==> config.mk <==
export PLATFORM = ihp-sg13g2
export DESIGN_NAME = triangle_aabb_clip_flat
export DESIGN_NICKNAME = d
export VERILOG_FILES = /design/src/rtl/triangle_aabb_clip_if.sv /design/src/rtl/triangle_aabb_clip.sv /design/src/flat_wrapper.sv
export SDC_FILE = /design/constraint.sdc
export NUM_CORES = 1
export LEC_CHECK = 0
export ABC_AREA = 0
export ABC_CLOCK_PERIOD_IN_PS = 5100
export CORE_ASPECT_RATIO = 0.9
export CORE_UTILIZATION = 25
export CTS_CLUSTER_SIZE = 8
export DETAILED_ROUTE_END_ITERATION = 16
export DONT_BUFFER_PORTS = 1
export PLACE_DENSITY = 0.42
export SYNTH_ARGS = -nofsm -noshare
export SYNTH_HDL_FRONTEND = slang
export SYNTH_SLANG_ARGS = --single-unit
==> constraint.sdc <==
create_clock -name aClock -period 5.1 [get_ports aClock]
set_input_delay 0.51 -clock aClock [delete_from_list [all_inputs] [get_ports aClock]]
set_output_delay 0.51 -clock aClock [all_outputs]
set_load 0.03 [all_outputs]
==> src/rtl/triangle_aabb_clip_if.sv <==
// Triangle-in / bounding-box-out handshake bundle for triangle_aabb_clip.
// Latency: none; this is only wiring shared by the unit and its neighbours.
// Backpressure: valid/ready on both sides (aValid/anOutReady in, anOutValid/aReady out).
//
// Ports grouped here:
//   aValid, aPoint1..3, aViewportMax, aReady             driven by the environment
//   anOutReady, anOutValid, anOutMin, anOutMax,
//   anOutCulled, anOutCulledCount                        driven by the unit
// Vertex [0] is x and [1] is y. Points are signed; viewport and box corners are unsigned.
interface triangle_aabb_clip_if #(
    parameter int COORD_W = 12,
    parameter int CNT_W   = 16
);
    logic                           aValid;
    logic                           anOutReady;
    logic [1:0][COORD_W-1:0]        aPoint1;
    logic [1:0][COORD_W-1:0]        aPoint2;
    logic [1:0][COORD_W-1:0]        aPoint3;
    logic [1:0][COORD_W-2:0]        aViewportMax;
    logic                           aReady;
    logic                           anOutValid;
    logic [1:0][COORD_W-2:0]        anOutMin;
    logic [1:0][COORD_W-2:0]        anOutMax;
    logic                           anOutCulled;
    logic [CNT_W-1:0]               anOutCulledCount;

    // environment side: supplies triangles, consumes boxes
    modport master (
        output aValid, aPoint1, aPoint2, aPoint3, aViewportMax, aReady,
        input  anOutReady, anOutValid, anOutMin, anOutMax, anOutCulled, anOutCulledCount
    );

    // unit side
    modport slave (
        input  aValid, aPoint1, aPoint2, aPoint3, aViewportMax, aReady,
        output anOutReady, anOutValid, anOutMin, anOutMax, anOutCulled, anOutCulledCount
    );
endinterface

==> src/rtl/triangle_aabb_clip.sv <==
// Triangle bounding box, clipped to the viewport, with off-screen cull flag and saturating cull counter.
// Latency: 2 cycles (stage 1 raw min/max, stage 2 clip/cull registers the outputs); 1 triangle/cycle.
// Backpressure: holds up to 2 triangles while aReady=0; anOutReady drops once both stages are full.
//
// Ports: aClock, aReset (synchronous, active high), io (triangle_aabb_clip_if.slave).
// Build option: define TRIANGLE_AABB_TILE_ALIGN_EN to snap non-culled boxes outward to
// 2^TILE_SHIFT pixel tiles (min rounded down, max rounded up and capped at the viewport).
module triangle_aabb_clip #(
    parameter int COORD_W    = 12,
    parameter int TILE_SHIFT = 3,
    parameter int CNT_W      = 16
) (
    input  logic                 aClock,
    input  logic                 aReset,
    triangle_aabb_clip_if.slave  io
);

`ifdef TRIANGLE_AABB_TILE_ALIGN_EN
    localparam bit ALIGN_EN = 1'b1;
`else
    localparam bit ALIGN_EN = 1'b0;
`endif

    localparam int UW = COORD_W - 1;   // unsigned viewport / box width
    localparam int EW = COORD_W + 1;   // common signed compare width
    localparam logic [UW-1:0] TILE_MASK = UW'((1 << TILE_SHIFT) - 1);

    typedef logic signed [COORD_W-1:0] coord_t;
    typedef logic signed [EW-1:0]      ext_t;
    typedef logic [UW-1:0]             ucoord_t;

    function automatic coord_t smin3(input coord_t a, input coord_t b, input coord_t c);
        coord_t m;
        m = (a < b) ? a : b;
        return (c < m) ? c : m;
    endfunction

    function automatic coord_t smax3(input coord_t a, input coord_t b, input coord_t c);
        coord_t m;
        m = (a > b) ? a : b;
        return (c > m) ? c : m;
    endfunction

    function automatic ext_t sext(input coord_t v);
        return {v[COORD_W-1], v};
    endfunction

    function automatic ext_t zext(input ucoord_t v);
        return {2'b00, v};
    endfunction

    // clamp(v, 0, vp); any value that survives both tests fits in UW bits
    function automatic ucoord_t clamp(input ext_t v, input ext_t vp);
        if (v[EW-1])
            return '0;
        else if (v > vp)
            return vp[UW-1:0];
        else
            return v[UW-1:0];
    endfunction

    // stage 1: raw signed extents plus the viewport captured alongside them
    logic    s1_vld;
    coord_t  s1_minx, s1_miny, s1_maxx, s1_maxy;
    ucoord_t s1_vpx, s1_vpy;

    // stage 2: output registers
    logic             s2_vld;
    ucoord_t          s2_minx, s2_miny, s2_maxx, s2_maxy;
    logic             s2_culled;
    logic [CNT_W-1:0] cull_cnt;

    logic out_fire, s1_adv, in_rdy, in_fire;

    assign out_fire = s2_vld && io.aReady;
    assign s1_adv   = s1_vld && (!s2_vld || io.aReady);
    assign in_rdy   = !aReset && (!s1_vld || s1_adv);
    assign in_fire  = io.aValid && in_rdy;

    // stage 2 combinational clip / cull / align
    ucoord_t c_minx, c_miny, c_maxx, c_maxy;
    ucoord_t t_maxx, t_maxy;
    logic    c_culled;
    ext_t    vpx_e, vpy_e;

    always_comb begin
        vpx_e    = zext(s1_vpx);
        vpy_e    = zext(s1_vpy);
        c_culled = (sext(s1_minx) > vpx_e) || (sext(s1_miny) > vpy_e)
                || s1_maxx[COORD_W-1] || s1_maxy[COORD_W-1];
        c_minx   = clamp(sext(s1_minx), vpx_e);
        c_miny   = clamp(sext(s1_miny), vpy_e);
        c_maxx   = clamp(sext(s1_maxx), vpx_e);
        c_maxy   = clamp(sext(s1_maxy), vpy_e);
        t_maxx   = c_maxx | TILE_MASK;
        t_maxy   = c_maxy | TILE_MASK;
        // culled boxes are don't-care downstream, so alignment skips them
        if (ALIGN_EN && !c_culled) begin
            c_minx = c_minx & ~TILE_MASK;
            c_miny = c_miny & ~TILE_MASK;
            c_maxx = (t_maxx > s1_vpx) ? s1_vpx : t_maxx;
            c_maxy = (t_maxy > s1_vpy) ? s1_vpy : t_maxy;
        end
    end

    always_ff @(posedge aClock) begin
        if (aReset) begin
            s1_vld  <= 1'b0;
            s1_minx <= '0;
            s1_miny <= '0;
            s1_maxx <= '0;
            s1_maxy <= '0;
            s1_vpx  <= '0;
            s1_vpy  <= '0;
        end else if (in_fire) begin
            s1_vld  <= 1'b1;
            s1_minx <= smin3(coord_t'(io.aPoint1[0]), coord_t'(io.aPoint2[0]), coord_t'(io.aPoint3[0]));
            s1_miny <= smin3(coord_t'(io.aPoint1[1]), coord_t'(io.aPoint2[1]), coord_t'(io.aPoint3[1]));
            s1_maxx <= smax3(coord_t'(io.aPoint1[0]), coord_t'(io.aPoint2[0]), coord_t'(io.aPoint3[0]));
            s1_maxy <= smax3(coord_t'(io.aPoint1[1]), coord_t'(io.aPoint2[1]), coord_t'(io.aPoint3[1]));
            s1_vpx  <= io.aViewportMax[0];
            s1_vpy  <= io.aViewportMax[1];
        end else if (s1_adv) begin
            s1_vld  <= 1'b0;
        end
    end

    always_ff @(posedge aClock) begin
        if (aReset) begin
            s2_vld    <= 1'b0;
            s2_minx   <= '0;
            s2_miny   <= '0;
            s2_maxx   <= '0;
            s2_maxy   <= '0;
            s2_culled <= 1'b0;
        end else if (s1_adv) begin
            s2_vld    <= 1'b1;
            s2_minx   <= c_minx;
            s2_miny   <= c_miny;
            s2_maxx   <= c_maxx;
            s2_maxy   <= c_maxy;
            s2_culled <= c_culled;
        end else if (out_fire) begin
            // data left as-is; only the valid bit drops
            s2_vld    <= 1'b0;
        end
    end

    always_ff @(posedge aClock) begin
        if (aReset)
            cull_cnt <= '0;
        else if (out_fire && s2_culled && (cull_cnt != {CNT_W{1'b1}}))
            cull_cnt <= cull_cnt + 1'b1;
    end

    assign io.anOutReady       = in_rdy;
    assign io.anOutValid       = s2_vld;
    assign io.anOutMin[0]      = s2_minx;
    assign io.anOutMin[1]      = s2_miny;
    assign io.anOutMax[0]      = s2_maxx;
    assign io.anOutMax[1]      = s2_maxy;
    assign io.anOutCulled      = s2_culled;
    assign io.anOutCulledCount = cull_cnt;

endmodule

==> src/flat_wrapper.sv <==
// flat-port wrapper written by rule: the top's interface ports become plain ports
module triangle_aabb_clip_flat 
#(
    parameter int COORD_W    = 12,
    parameter int TILE_SHIFT = 3,
    parameter int CNT_W      = 16
)
  (aClock, aReset, io_aValid, io_aPoint1, io_aPoint2, io_aPoint3, io_aViewportMax, io_aReady, io_anOutReady, io_anOutValid, io_anOutMin, io_anOutMax, io_anOutCulled, io_anOutCulledCount);
  triangle_aabb_clip_if #(.COORD_W(COORD_W), .CNT_W(CNT_W)) io_i ();
  input  logic aClock;
  input  logic aReset;
  input wire logic [$bits(io_i.aValid)-1:0] io_aValid;
  input wire logic [$bits(io_i.aPoint1)-1:0] io_aPoint1;
  input wire logic [$bits(io_i.aPoint2)-1:0] io_aPoint2;
  input wire logic [$bits(io_i.aPoint3)-1:0] io_aPoint3;
  input wire logic [$bits(io_i.aViewportMax)-1:0] io_aViewportMax;
  input wire logic [$bits(io_i.aReady)-1:0] io_aReady;
  output wire logic [$bits(io_i.anOutReady)-1:0] io_anOutReady;
  output wire logic [$bits(io_i.anOutValid)-1:0] io_anOutValid;
  output wire logic [$bits(io_i.anOutMin)-1:0] io_anOutMin;
  output wire logic [$bits(io_i.anOutMax)-1:0] io_anOutMax;
  output wire logic [$bits(io_i.anOutCulled)-1:0] io_anOutCulled;
  output wire logic [$bits(io_i.anOutCulledCount)-1:0] io_anOutCulledCount;
  assign io_i.aValid = io_aValid;
  assign io_i.aPoint1 = io_aPoint1;
  assign io_i.aPoint2 = io_aPoint2;
  assign io_i.aPoint3 = io_aPoint3;
  assign io_i.aViewportMax = io_aViewportMax;
  assign io_i.aReady = io_aReady;
  assign io_anOutReady = io_i.anOutReady;
  assign io_anOutValid = io_i.anOutValid;
  assign io_anOutMin = io_i.anOutMin;
  assign io_anOutMax = io_i.anOutMax;
  assign io_anOutCulled = io_i.anOutCulled;
  assign io_anOutCulledCount = io_i.anOutCulledCount;
  triangle_aabb_clip #(.COORD_W(COORD_W), .TILE_SHIFT(TILE_SHIFT), .CNT_W(CNT_W)) u_core (.aClock(aClock), .aReset(aReset), .io(io_i));
endmodule
==> results summary, run 1 <==
TritonCTS built the clock tree. The count of hold buffers inserted by post-cts repair came out at 0. After clock tree synthesis, the repair step resized 0 gates. The static leakage is ~3.5 uW. The count of TritonRoute iterations in the first routing pass came out at 4. Timing would allow up to 327 MHz. The clock root buffer is sg13g2_buf_16. The worst pin sits at a relative slew slack of 79.8%. The final sum of negative setup slack came out at 0 ns. The worst IR drop on VDD is roughly 2.6 mV.

The per-cell via count in the routed design came out at ~6.3. The number of standard cells after synthesis is about 1,300. The row count is 69. The count of routing violations after the opening detailed-route iteration is just over 500. STA classifies the critical path startpoint as a primary input. The signal on the critical path passes through xor2_1 -> nor3_2 -> o21ai_1 -> a21oi_2 -> nor4_1 -> nor4_2 -> buf_1 -> mux2_1 -> a221oi_1 -> nand4_1 -> a21o_1 -> and3_1 -> a21o_2 -> buf_1 -> mux2_1 -> a21o_1.

The count of buffers inserted at the top-level ports came out at 0. The die outline area came out at 97,100 um^2. The number of max-cap violations is 0. The average instance area after synthesis is around 14 um^2. The post-synth design cell area is 19,100 um^2.

Counting every sink on the clock net gives 133. The H-tree was split into 5 levels. Along the worst hold path, the cell count comes to 2. Pin placement for this block handled between 150 and 200 I/O pins.

The hold path startpoint is u_core.s1_vpy[3]. The worst register-to-register path begins at u_core.s1_vpy[0]. Setup repair after global routing left no endpoint under its margin. The average wire per cell in the routed design came out at around 34 um. Among all flip-flop cells after synthesis, the most frequent one is sg13g2_dfrbpq_1. For this run the aggregate overflow at the end of global routing stands at 0. In this run, CTS created clock tree buffers numbering 49. The worst hold path endpoint is u_core.s1_vpy[3]. The run finished, with violations left. Fill cells in the final layout number just over 5,000. The post-CTS setup buffer count came out at 0.

The worst min-delay path class is reg -> reg. The top fanout value on the critical path came out at 8. The areal power density over the cells came out at 189 nW/um^2. The data arrival time of the critical path came out at around 3.2 ns. The endpoint kind of the worst setup timing path is a register. The post-synthesis register bit count came out at ~130.

The final route contains 9,247 vias. The area added between synthesis and finish came out at 12.8%. The die is 297 um tall. The global routing usage on Metal4 is 0.0263%. The count of nets left with antenna violations after detail routing came out at 0. The die extent in x came out at around 330 um. The number of antenna violations at the first check in global routing is 0. The largest delay contributor family on the critical path is simple AND/OR/NAND/NOR gates. The first global-routing pass estimated ~74,000 um of wire.

The worst path required time is 5.27 ns. The worst path setup slack after routing came out at between 2 and 2.5 ns. The initial utilization of the core area, before any placement, comes to between 20 and 30%. The region available for standard cell placement spans roughly 76,000 um^2. The setup path with the least slack is of type in -> reg. For the worst flop-to-flop path, the logic depth is 15. In this run the most used layer during global routing was Metal2.

The final setup violation count is 0. For this run, the post-layout net count is 1,556. Entering global routing, the biggest net connects 145 pins. The post-synthesis cell type count came out at 38. The buffer and inverter count on the worst path came out at 2. The sequential fraction of the synthesis area came out at 34.1%. The checks that failed: fanout limit. The stage delay of the slowest cell on the critical path came out at between 0.4 and 0.5 ns. The endpoint of the lowest-slack register-to-register path is u_core.s2_miny[4]. The clock slew at the register clock pins of the worst setup and hold paths is 0.02 ns. The final count of hold timing violations is 0.

Clock latency on the worst-skew pair, taken at its later pin, is 0.29 ns. For this run, the number of Yosys warnings is 1. The number of max-fanout violations in the final report came to 1. The minimum setup slack after placement is 1.70 ns. The well-tap cell count is 0. Leaving out fill and tap cells, the most frequent cells in the layout are sg13g2_dfrbpq_1 (133), sg13g2_tiehi (133), sg13g2_mux2_1 (131).

The global routing usage summed across all routing layers came out at 6.67%. The final routed wirelength across all metal layers is between 40,000 and 50,000 um. The longest clock path from root to sink contains 3 buffers. The transition at the pin with the smallest max-transition slack is 0.505 ns. Detailed placement ended at an HPWL of roughly 40,000 um. The post-layout minimum cycle time came out at 3.06 ns.

The slowest stage cell on the critical path is sg13g2_nor4_2. The count of inserted antenna diode cells came out at 0. The max-slew violation count came to 0. The routing usage on Metal2 came out at between 10% and 20%. Global routing used 13.0% of the available Metal3 tracks. The final worst clock skew came out at roughly 0.0044 ns. The register-to-register path setup slack is around 2.8 ns. The number of remaining DRC errors came out at 0.

The via count of the first global-routing pass is 9,875. The layout cell share with drive strength beyond 1 came out at around 4.8%. The ratio of final minimum period to clock period came out at 60.0%. The placer congestion estimate came out at 0.506.
[worst min-delay path: stages, from the launching register on]
cell	delay [ns]
sg13g2_dfrbpq_1	0.18
sg13g2_nand2b_1	0.05
sg13g2_o21ai_1	0.05
[report_power, final]
group	internal, uW	switching (uW)
clock	1390	487
combinational	298	301
sequential	1510	77.6
[worst max path at each step]
| stage | startpoint | endpoint | slack [ns] | cells past startpoint |
|---|---|---|---|---|
| floorplan | io_aPoint1[4] | u_core.s1_maxx[8] | 2.47 | 17 |
| global placement | io_aPoint1[4] | u_core.s1_maxx[7] | 1.73 | 16 |
| detailed placement | io_aPoint1[4] | u_core.s1_maxx[7] | 1.70 | 16 |
| CTS | io_aPoint1[4] | u_core.s1_maxx[7] | 2.02 | 16 |
| global route | io_aPoint1[4] | u_core.s1_maxx[7] | 1.76 | 16 |
| finish | io_aPoint1[4] | u_core.s1_maxx[7] | 2.04 | 16 |
[cells in the mapped netlist, types with 2 or more instances]
library cell | number | share of area [%]
sg13g2_nor2b_2 | 2 | 0.13
sg13g2_mux2_1 | 131 | 12
sg13g2_nor3_1 | 56 | 2.7
sg13g2_a22oi_1 | 48 | 2.7
sg13g2_nor2b_1 | 46 | 2.2
sg13g2_a221oi_1 | 23 | 1.7
sg13g2_nand4_1 | 31 | 1.8
sg13g2_nand2_1 | 100 | 3.8
sg13g2_and3_1 | 6 | 0.40
sg13g2_nand2b_2 | 2 | 0.15
sg13g2_nor3_2 | 3 | 0.26
sg13g2_nand3_1 | 56 | 2.7
sg13g2_nor4_2 | 3 | 0.34
sg13g2_a21o_1 | 33 | 2.2
sg13g2_or3_1 | 12 | 0.80
sg13g2_xor2_1 | 25 | 1.9
sg13g2_or4_1 | 7 | 0.53
sg13g2_or2_1 | 11 | 0.52
sg13g2_buf_8 | 12 | 1.5
sg13g2_buf_4 | 9 | 0.68
sg13g2_and2_1 | 21 | 1.0
sg13g2_a21oi_1 | 49 | 2.3
sg13g2_inv_1 | 84 | 2.4
sg13g2_xnor2_1 | 30 | 2.3
sg13g2_buf_2 | 9 | 0.43
sg13g2_a21oi_2 | 8 | 0.61
sg13g2_and4_1 | 6 | 0.46
sg13g2_nor2_1 | 105 | 4.0
sg13g2_a21o_2 | 2 | 0.15
sg13g2_dfrbpq_1 | 133 | 34
sg13g2_nor4_1 | 24 | 1.4
sg13g2_nand2b_1 | 46 | 2.2
sg13g2_buf_1 | 86 | 3.3
sg13g2_nand3b_1 | 24 | 1.6
sg13g2_o21ai_1 | 90 | 4.3
[sequential cells by signal (all words and copies together) (netlist names), 11 cells and up]
name                        cells
u_core.s1_miny                 12
u_core.s2_maxx                 11
u_core.s1_minx                 12
u_core.s1_vpx                  11
u_core.s1_vpy                  11
u_core.s2_minx                 11
u_core.s1_maxy                 12
u_core.s1_maxx                 12
u_core.io.anOutCulledCount     16
u_core.s2_maxy                 11
u_core.s2_miny                 11
[routing by layer]
metal   routed length, um  vias to the layer above  share of wire [%]
Metal1                  -                     4863                  -
Metal2              22300                     4283                 45
Metal3              26900                       99                 54
Metal4                574                        2                1.2
Metal5                  7                        -              0.014
[cell type report]
type	count	area (um^2)	share of cell area [%]
clock inverter	5	27.2	0.126
timing repair buffer	56	406	1.88
sequential	133	6520	30.2
inverter	85	464	2.15
clock buffer	49	2220	10.3
tie	133	965	4.47
multi-input combinational	1000	11000	50.9
[through the flow]
| step | utilization [%] | hold WS, ns | cells | area (um^2) | power [uW] |
|---|---|---|---|---|---|
| final | 28.4 | 0.319 | 1461 | 21600 | 4070 |
| after global routing | 28.4 | 0.286 | 1461 | 21600 | 4230 |
| after CTS | 28.4 | 0.284 | 1461 | 21600 | 4100 |
| after detailed placement | 25.5 | 0.319 | 1407 | 19300 | 2200 |
| after global placement | 25.5 | 0.317 | 1407 | 19300 | 2200 |
| after floorplan | - | 0.284 | 1468 | 20100 | 2100 |
[logic make-up after synthesis]
logic type / synth area share, %
compound gates: 14.0
xor+xnor: 4.17
buf+inv: 8.52
mux: 12.4
other cells: 0.0379
flops: 34.1
simple gates: 26.8
Power figures use the tool's default switching activity.
==> run 2: changes to the inputs <==
--- a/config.mk
+++ b/config.mk
@@ -6,13 +6,13 @@
 export NUM_CORES = 1
 export LEC_CHECK = 0
 export ABC_AREA = 0
-export ABC_CLOCK_PERIOD_IN_PS = 5100
+export ABC_CLOCK_PERIOD_IN_PS = 2500
 export CORE_ASPECT_RATIO = 0.9
 export CORE_UTILIZATION = 25
 export CTS_CLUSTER_SIZE = 8
 export DETAILED_ROUTE_END_ITERATION = 16
 export DONT_BUFFER_PORTS = 1
-export PLACE_DENSITY = 0.42
+export PLACE_DENSITY = 0.43
 export SYNTH_ARGS = -nofsm -noshare
 export SYNTH_HDL_FRONTEND = slang
 export SYNTH_SLANG_ARGS = --single-unit
==> constraint.sdc (replaced) <==
create_clock -name aClock -period 2.5 [get_ports aClock]
set_input_delay 0.25 -clock aClock [delete_from_list [all_inputs] [get_ports aClock]]
set_output_delay 0.25 -clock aClock [all_outputs]
set_load 0.03 [all_outputs]
==> run 2 against run 1 <==
Against the previous run: the flow still finishes with violations (fanout limit); die area stayed put; clock skew is 0.00070 ns higher; utilization rose by 0.79 points; sequential cell count is the same; critical path depth is 1 higher; combinational power grew 120%; sequential share of layout area down 0.82 points; global-route usage shrank 0.064 points; final cell count rose by 4.2%; critical path type unchanged; largest cell class unchanged.
==> results summary, run 2 (synthesis results as in run 1) <==
TritonCTS built the clock tree. The global routing usage summed across all routing layers is roughly 6.6%. The worst setup path is captured at a register.

Tap insertion was completed with 0 tapcells. The category of the most critical setup path is in -> reg. The highest clock rate is 431 MHz.

The placer congestion estimate is 0.516. The clock tree buffer depth is 3. The count of buffers inserted at the top-level ports came out at 0.

The amount of wire on Metal4 after detailed routing came out at 652 um. In the final timing run, aggregate negative setup slack is 0 ns. The number of vias after detailed routing came out at 9,321.

Of the available clock period, the critical path in the final layout requires around 93%. On the critical path, the stage with the largest delay is an instance of sg13g2_nor4_1. The final layout contains routed wiring with a total length of 49,400 um. The static leakage came out at 3.46 uW. Summed over all nets, wire length on Metal3 after detailed routing comes to around 27,000 um. The critical path starts at io_aPoint1[3]. The global-route congestion overflow total is 0.

After clock tree synthesis, the setup repair step added 0 buffers. The number of max-fanout violations in the final report came to 1. The worst pin sits at a relative slew slack of 85.0%.

Summing all flip-flop and latch instances after layout gives 6520 um^2. The checks that failed: fanout limit. The number of remaining DRC errors is 0. Once detail routing completed, the nets flagged for antenna violations numbered 0.

The worst setup path is launched from a primary input. The die outline area came out at 97,100 um^2. Setup slack closes at between 0.15 and 0.2 ns. The wire length of the first global-routing pass came out at approximately 73,000 um. The pin count of the biggest net entering global routing is 145. In this run the most critical hold path is launched from io_aViewportMax[15]. The wire length on Metal2 is 21,900 um. The filler cells instantiated in the layout total between 5,000 and 6,000.

Across the routed clock network, the largest skew measured is 0.00515 ns. The run finished, with violations left. The final net count is 1,618. The flip-flop count of the largest register, all copies and words added came out at 16. The average wire per cell in the routed design is 32.4 um.

The startpoint identified for the worst register-to-register timing path is u_core.s1_vpy[0]. In this run the horizontal extent of the chip is ~330 um. The worst path required time came out at between 2 and 3 ns.

The post-layout minimum cycle time came out at 2.32 ns. The placed wire-length estimate is 40,200 um. The clock sink total is 133.

The final count of hold timing violations came out at 0. For the worst-skew pair, the clock arrives at the later sink with an insertion delay of 0.29 ns. OpenSTA, run right after detailed placement, puts the worst setup slack at -0.138 ns. The placeable core area came out at between 70,000 and 80,000 um^2.

The tool flagged a number of max-cap violations equal to 0. The via count of the first global-routing pass came to 9,847. The clock slew at the register clock pins of the worst setup and hold paths is roughly 0.020 ns. The number of antenna diodes in the final layout is 0. The number of buffers added by the clock tree synthesis step came out at a little under 50. Setup repair after global routing left no endpoint under its margin. The maximum level of the CTS H-tree came out at 5. The worst IR drop on VDD came out at 14.7 mV. The worst hold path belongs to the class in -> reg. The per-cell via count in the routed design came out at 6.12.

The signal on the critical path passes through inv_2 -> o21ai_1 -> a22oi_1 -> a21oi_2 -> nor4_1 -> nor4_2 -> buf_8 -> buf_1 -> mux2_1 -> or2_1 -> nand4_1 -> buf_1 -> o21ai_1 -> a21o_2 -> buf_4 -> mux2_1 -> a21o_1. The layout cell share with drive strength beyond 1 came out at under 10%. The area added between synthesis and finish came out at 15.9%. The detailed router finished its first iteration with 476 violations. The multi-input combinational cells in the finished layout cover a total of 11,000 um^2.

The tree is rooted in a sg13g2_buf_16. For the pin with the worst max-slew slack, the measured transition is between 0.3 and 0.4 ns. The final setup violation count came out at 0. The max-slew violation count is 0. The total I/O pin count is 161.

The areal power density over the cells came out at 377 nW/um^2. The minimum hold slack came out at 0.0561 ns. The pre-antenna-repair detailed-routing pass consisted of 6 iterations. The starting density of the core came out at about 25%. In this run the worst path has a maximum fanout of 8.

The die extent in y is 297 um. The library cells used most frequently in the layout, excluding fill and tap cells, are sg13g2_dfrbpq_1 (133), sg13g2_tiehi (133), sg13g2_mux2_1 (131). The data arrival time of the critical path is 2.49 ns. After floorplanning, the core was divided into 69 placement rows. The stage delay of the slowest cell on the critical path came out at ~0.27 ns. The number of antenna violations at the first check in global routing was 0.
-- run 2: path summary, 6_finish.rpt --
| path | slack (ns) | end | cells after the start |
|---|---|---|---|
| setup / recovery | 0.18 | u_core.s1_maxx[7] | 17 |
| hold / removal | 0.06 | u_core.s1_vpy[4] | 2 |
| setup reg to reg | 0.24 | u_core.s2_maxy[0] | 15 |
| hold reg to reg | 0.33 | u_core.s1_vld | 2 |
-- run 2: repair_timing --
item	CTS	global route
resized for setup	0	2
endpoints found under the setup margin	0	10
hold buffers	0	0
-- run 2: worst max-delay path, delay by kind of cell --
family | cells | cell delay, ns
compound gates | 6 | 0.69
buf+inv | 5 | 0.51
mux | 2 | 0.41
simple gates | 4 | 0.64
-- run 2: area by class of cell --
type                            count  area share [%]
Multi-Input combinational cell   1000            49.5
Inverter                           85            2.09
Clock buffer                       49            10.0
Sequential cell                   133            29.4
Timing Repair Buffer              118            4.51
Tie cell                          133            4.35
Clock inverter                      5           0.123
-- run 2: routing by layer --
metal	vias to the layer above	track usage (%)	part of all wire, %
Metal1	4989	-	-
Metal2	4243	13.4	44
Metal3	89	12.9	54
Metal4	0	0.0175	1.3
Metal5	-	0	0
-- run 2: power by group --
part	internal, uW	switching [uW]
registers	3080	154
logic	675	633
clock network	2840	975
total	6590	1760
-- run 2: stage by stage --
stage / area, um^2 / util (%) / std cells / total power [uW]
2_1_floorplan: 20100 / - / 1468 / 4290
5_1_grt: 22200 / 29.2 / 1523 / 8680
4_1_cts: 22200 / 29.2 / 1523 / 8420
6_report: 22200 / 29.2 / 1523 / 8360
3_3_place_gp: 19900 / 26.2 / 1469 / 4560
3_5_place_dp: 19900 / 26.2 / 1469 / 4570
==> run 3: changes to the inputs <==
--- a/config.mk
+++ b/config.mk
@@ -8,6 +8,7 @@
 export ABC_AREA = 0
 export ABC_CLOCK_PERIOD_IN_PS = 2500
 export CORE_ASPECT_RATIO = 0.9
+export CORE_MARGIN = 18
 export CORE_UTILIZATION = 25
 export CTS_CLUSTER_SIZE = 8
 export DETAILED_ROUTE_END_ITERATION = 16
==> run 3 against run 2 <==
Against the previous run: the flow still finishes with violations (fanout limit); final cell count increased by 0.13%; highest routed layer unchanged; critical path depth increased by 1; utilization about the same; sequential share of layout area about the same; non-clock buffer count grew 2; worst setup slack improved by 0.012 ns; die area grew 0.64%; clock-buffer cell count unchanged; cell area is 0.15% higher; worst hold slack lost 0.0029 ns; critical endpoint is now u_core.s1_miny[2].
==> results summary, run 3 (synthesis results as in run 1) <==
Measured along the y axis, the die boundary spans between 200 and 300 um. The run finished, with violations left. The maximum level of the CTS H-tree came out at 5. The wire length of the first global-routing pass is 74,600 um. The final worst clock skew came out at 0.00585 ns. The die outline area came out at 97,700 um^2. Before antenna repair, the detailed router went through 4 iterations. The clock sink total came out at ~130.

In this run the clock root is driven by a sg13g2_buf_16. The global routing usage summed across all routing layers is 6.66%. The worst setup path is captured at a register. The row count came out at 69. Buffers placed on the I/O ports in this run total 0. The area growth from synthesis to layout is 16.1%.

Hold is met by 0.0532 ns. The final routed wirelength across all metal layers is 49,900 um. The count of routing violations after the opening detailed-route iteration is roughly 390. The count of hold buffers inserted by post-cts repair is 0. The critical path ends at u_core.s1_miny[2].

The static leakage is around 3.5 uW. Across the whole layout, storage elements account for 6520 um^2. The worst IR drop on VDD is 4.41 mV. The critical path in this run is classified as in -> reg. The element type at the critical path start is a primary input. Routability-driven placement finished with a final weighted congestion of 0.516.

The number of max-cap violations came out at 0. The number of filler instances in the final layout is approximately 5,200. The worst min-delay path class is in -> reg. The total overflow left after global routing is 0. The via count of the first global-routing pass was 10,301.

Clock-pin slew was measured on the worst setup and hold paths at around 0.02 ns. The final critical path takes up 92.4% of the cycle. Tracing the worst setup path back leads to its startpoint at io_aPoint2[15]. The placed wire-length estimate came out at 40,700 um. The final setup violation count came out at 0.

The data arrival time of the critical path is about 2.5 ns. At the later pin of the worst-skew pair, clock insertion delay measures 0.29 ns. Entering global routing, the biggest net connects 145 pins.

The number of standard cells in the final layout excluding fillers came out at ~1,500. The per-cell via count in the routed design is 6.18. The count of inserted antenna diode cells came out at 0. The cell depth of the worst flop-to-flop path came out at 15.

Setup repair after global routing left no endpoint under its margin. TritonCTS built the clock tree. The footprint of the multi-input gates came out at 11,000 um^2.

The die extent in x came out at between 300 and 400 um. Counting I/O delays and the setup requirement, the final critical path takes 2.31 ns. The number of max-fanout violations in the final report came out at 1.

The final count of hold timing violations came out at 0. The placeable core area is 75,900 um^2. The register-to-register path setup slack came out at 0.25 ns. Summing internal, switching and leakage power gives 8350 uW. The worst max-slew margin expressed relative to the limit came out at 85.7%.

The highest clock rate came out at 433 MHz. The clock tree buffer depth is 3. For this run, the post-layout net count is 1,620. The well-tap cell count came out at 0.

Including well taps, the total number of placed cells is 1,467. The library cells used most frequently in the layout, excluding fill and tap cells, are sg13g2_dfrbpq_1 (133), sg13g2_tiehi (133), sg13g2_mux2_1 (131). The total I/O pin count is 161. The number of clock buffers added by TritonCTS is 49. For this configuration, the core starts out at a cell density of around 25%. The post-route netlist has ~6.3% of its cells at a drive strength greater than 1.

The average wire per cell in the routed design is about 33 um. The top fanout value on the critical path came out at 8. The number of remaining DRC errors is 0. The number of vias after detailed routing is approximately 9,400. The register with the most flip-flops in the layout has 16 of them. The max-slew violation count is 0. The number of antenna violations at the first check in global routing came out at 0. The worst path required time is roughly 2.7 ns. The final sum of negative setup slack is 0 ns. The transition at the pin with the smallest max-transition slack is about 0.36 ns. The startpoint identified for the worst register-to-register timing path is u_core.s1_vpy[0]. The endpoint identified for the worst register-to-register timing path is u_core.s2_maxy[7].

The checks that failed: fanout limit. The areal power density over the cells came out at 376 nW/um^2. Once detail routing completed, the nets flagged for antenna violations numbered 0.
==> run 3: cell count changes in the layout (fill, tap and decap cells not counted) <==
cell	delta
sg13g2_nor3_1	+1
sg13g2_nor2_1	-1
sg13g2_buf_8	+1
sg13g2_buf_1	-2
sg13g2_nor2_2	+1
sg13g2_buf_2	+3
sg13g2_nor3_2	-1
==> run 3: how the worst min path moves through the flow <==
stage	depth (start not counted)	endpoint	slack, ns	from
floorplan	2	u_core.s1_maxy[11]	0.28	u_core.s1_maxy[11]
global placement	2	u_core.s1_vld	0.31	u_core.s1_vld
detailed placement	2	u_core.s1_vld	0.32	u_core.s1_vld
CTS	2	u_core.s1_vpy[4]	0.03	io_aViewportMax[15]
global route	2	u_core.s1_vpx[1]	0.03	io_aViewportMax[1]
finish	1	u_core.s1_maxx[11]	0.05	aReset
==> run 3: routing by layer <==
metal	global-route usage, %	share of wire, %	routed length (um)	vias up
Metal1	-	-	-	5001
Metal2	13.8	46	22800	4320
Metal3	12.9	53	26600	96
Metal4	0	1.1	538	0
Metal5	0	0	0	-
==> run 3: what timing repair did <==
action                                  in CTS  in global routing
gates resized for setup                      0                  1
endpoints found under the setup margin       0                  5
setup buffers                                0                  4
==> run 3: layout make-up <==
| cell class | count | area share (%) |
|---|---|---|
| clock buffer | 49 | 10.0 |
| clock inverter | 5 | 0.123 |
| inverter | 85 | 2.09 |
| multi-input combinational | 1000 | 49.4 |
| sequential | 133 | 29.3 |
| tie | 133 | 4.35 |
| timing repair buffer | 120 | 4.66 |
==> run 3: power breakdown <==
group          switching, uW  internal, uW  total [uW]
sequential               155          3080        3230
clock                    957          2840        3800
combinational            640           675        1320
total                   1750          6590        8350
==> run 3: critical path, cell delays in order <==
cell,delay (ns)
sg13g2_or2_1,0.09
sg13g2_a221oi_1,0.19
sg13g2_o21ai_1,0.09
sg13g2_nand3_1,0.10
sg13g2_buf_1,0.13
sg13g2_a21oi_2,0.07
sg13g2_buf_2,0.10
sg13g2_nor3_2,0.11
sg13g2_buf_8,0.11
sg13g2_mux2_1,0.14
sg13g2_nand2_1,0.09
sg13g2_a221oi_1,0.20
sg13g2_nor2_1,0.13
sg13g2_nor4_1,0.22
sg13g2_nor3_2,0.10
sg13g2_buf_8,0.10
sg13g2_mux2_1,0.13
sg13g2_a21o_1,0.12
==> run 3: metrics by stage <==
step / util, % / setup slack (ns) / instance area, um^2
after global placement: 26.3 / -0.194 / 19900
final: 29.3 / 0.190 / 22200
after detailed placement: 26.3 / -0.179 / 19900
after CTS: 29.2 / 0.143 / 22200
after floorplan: - / 0.125 / 20100
after global routing: 29.3 / 0.00784 / 22200
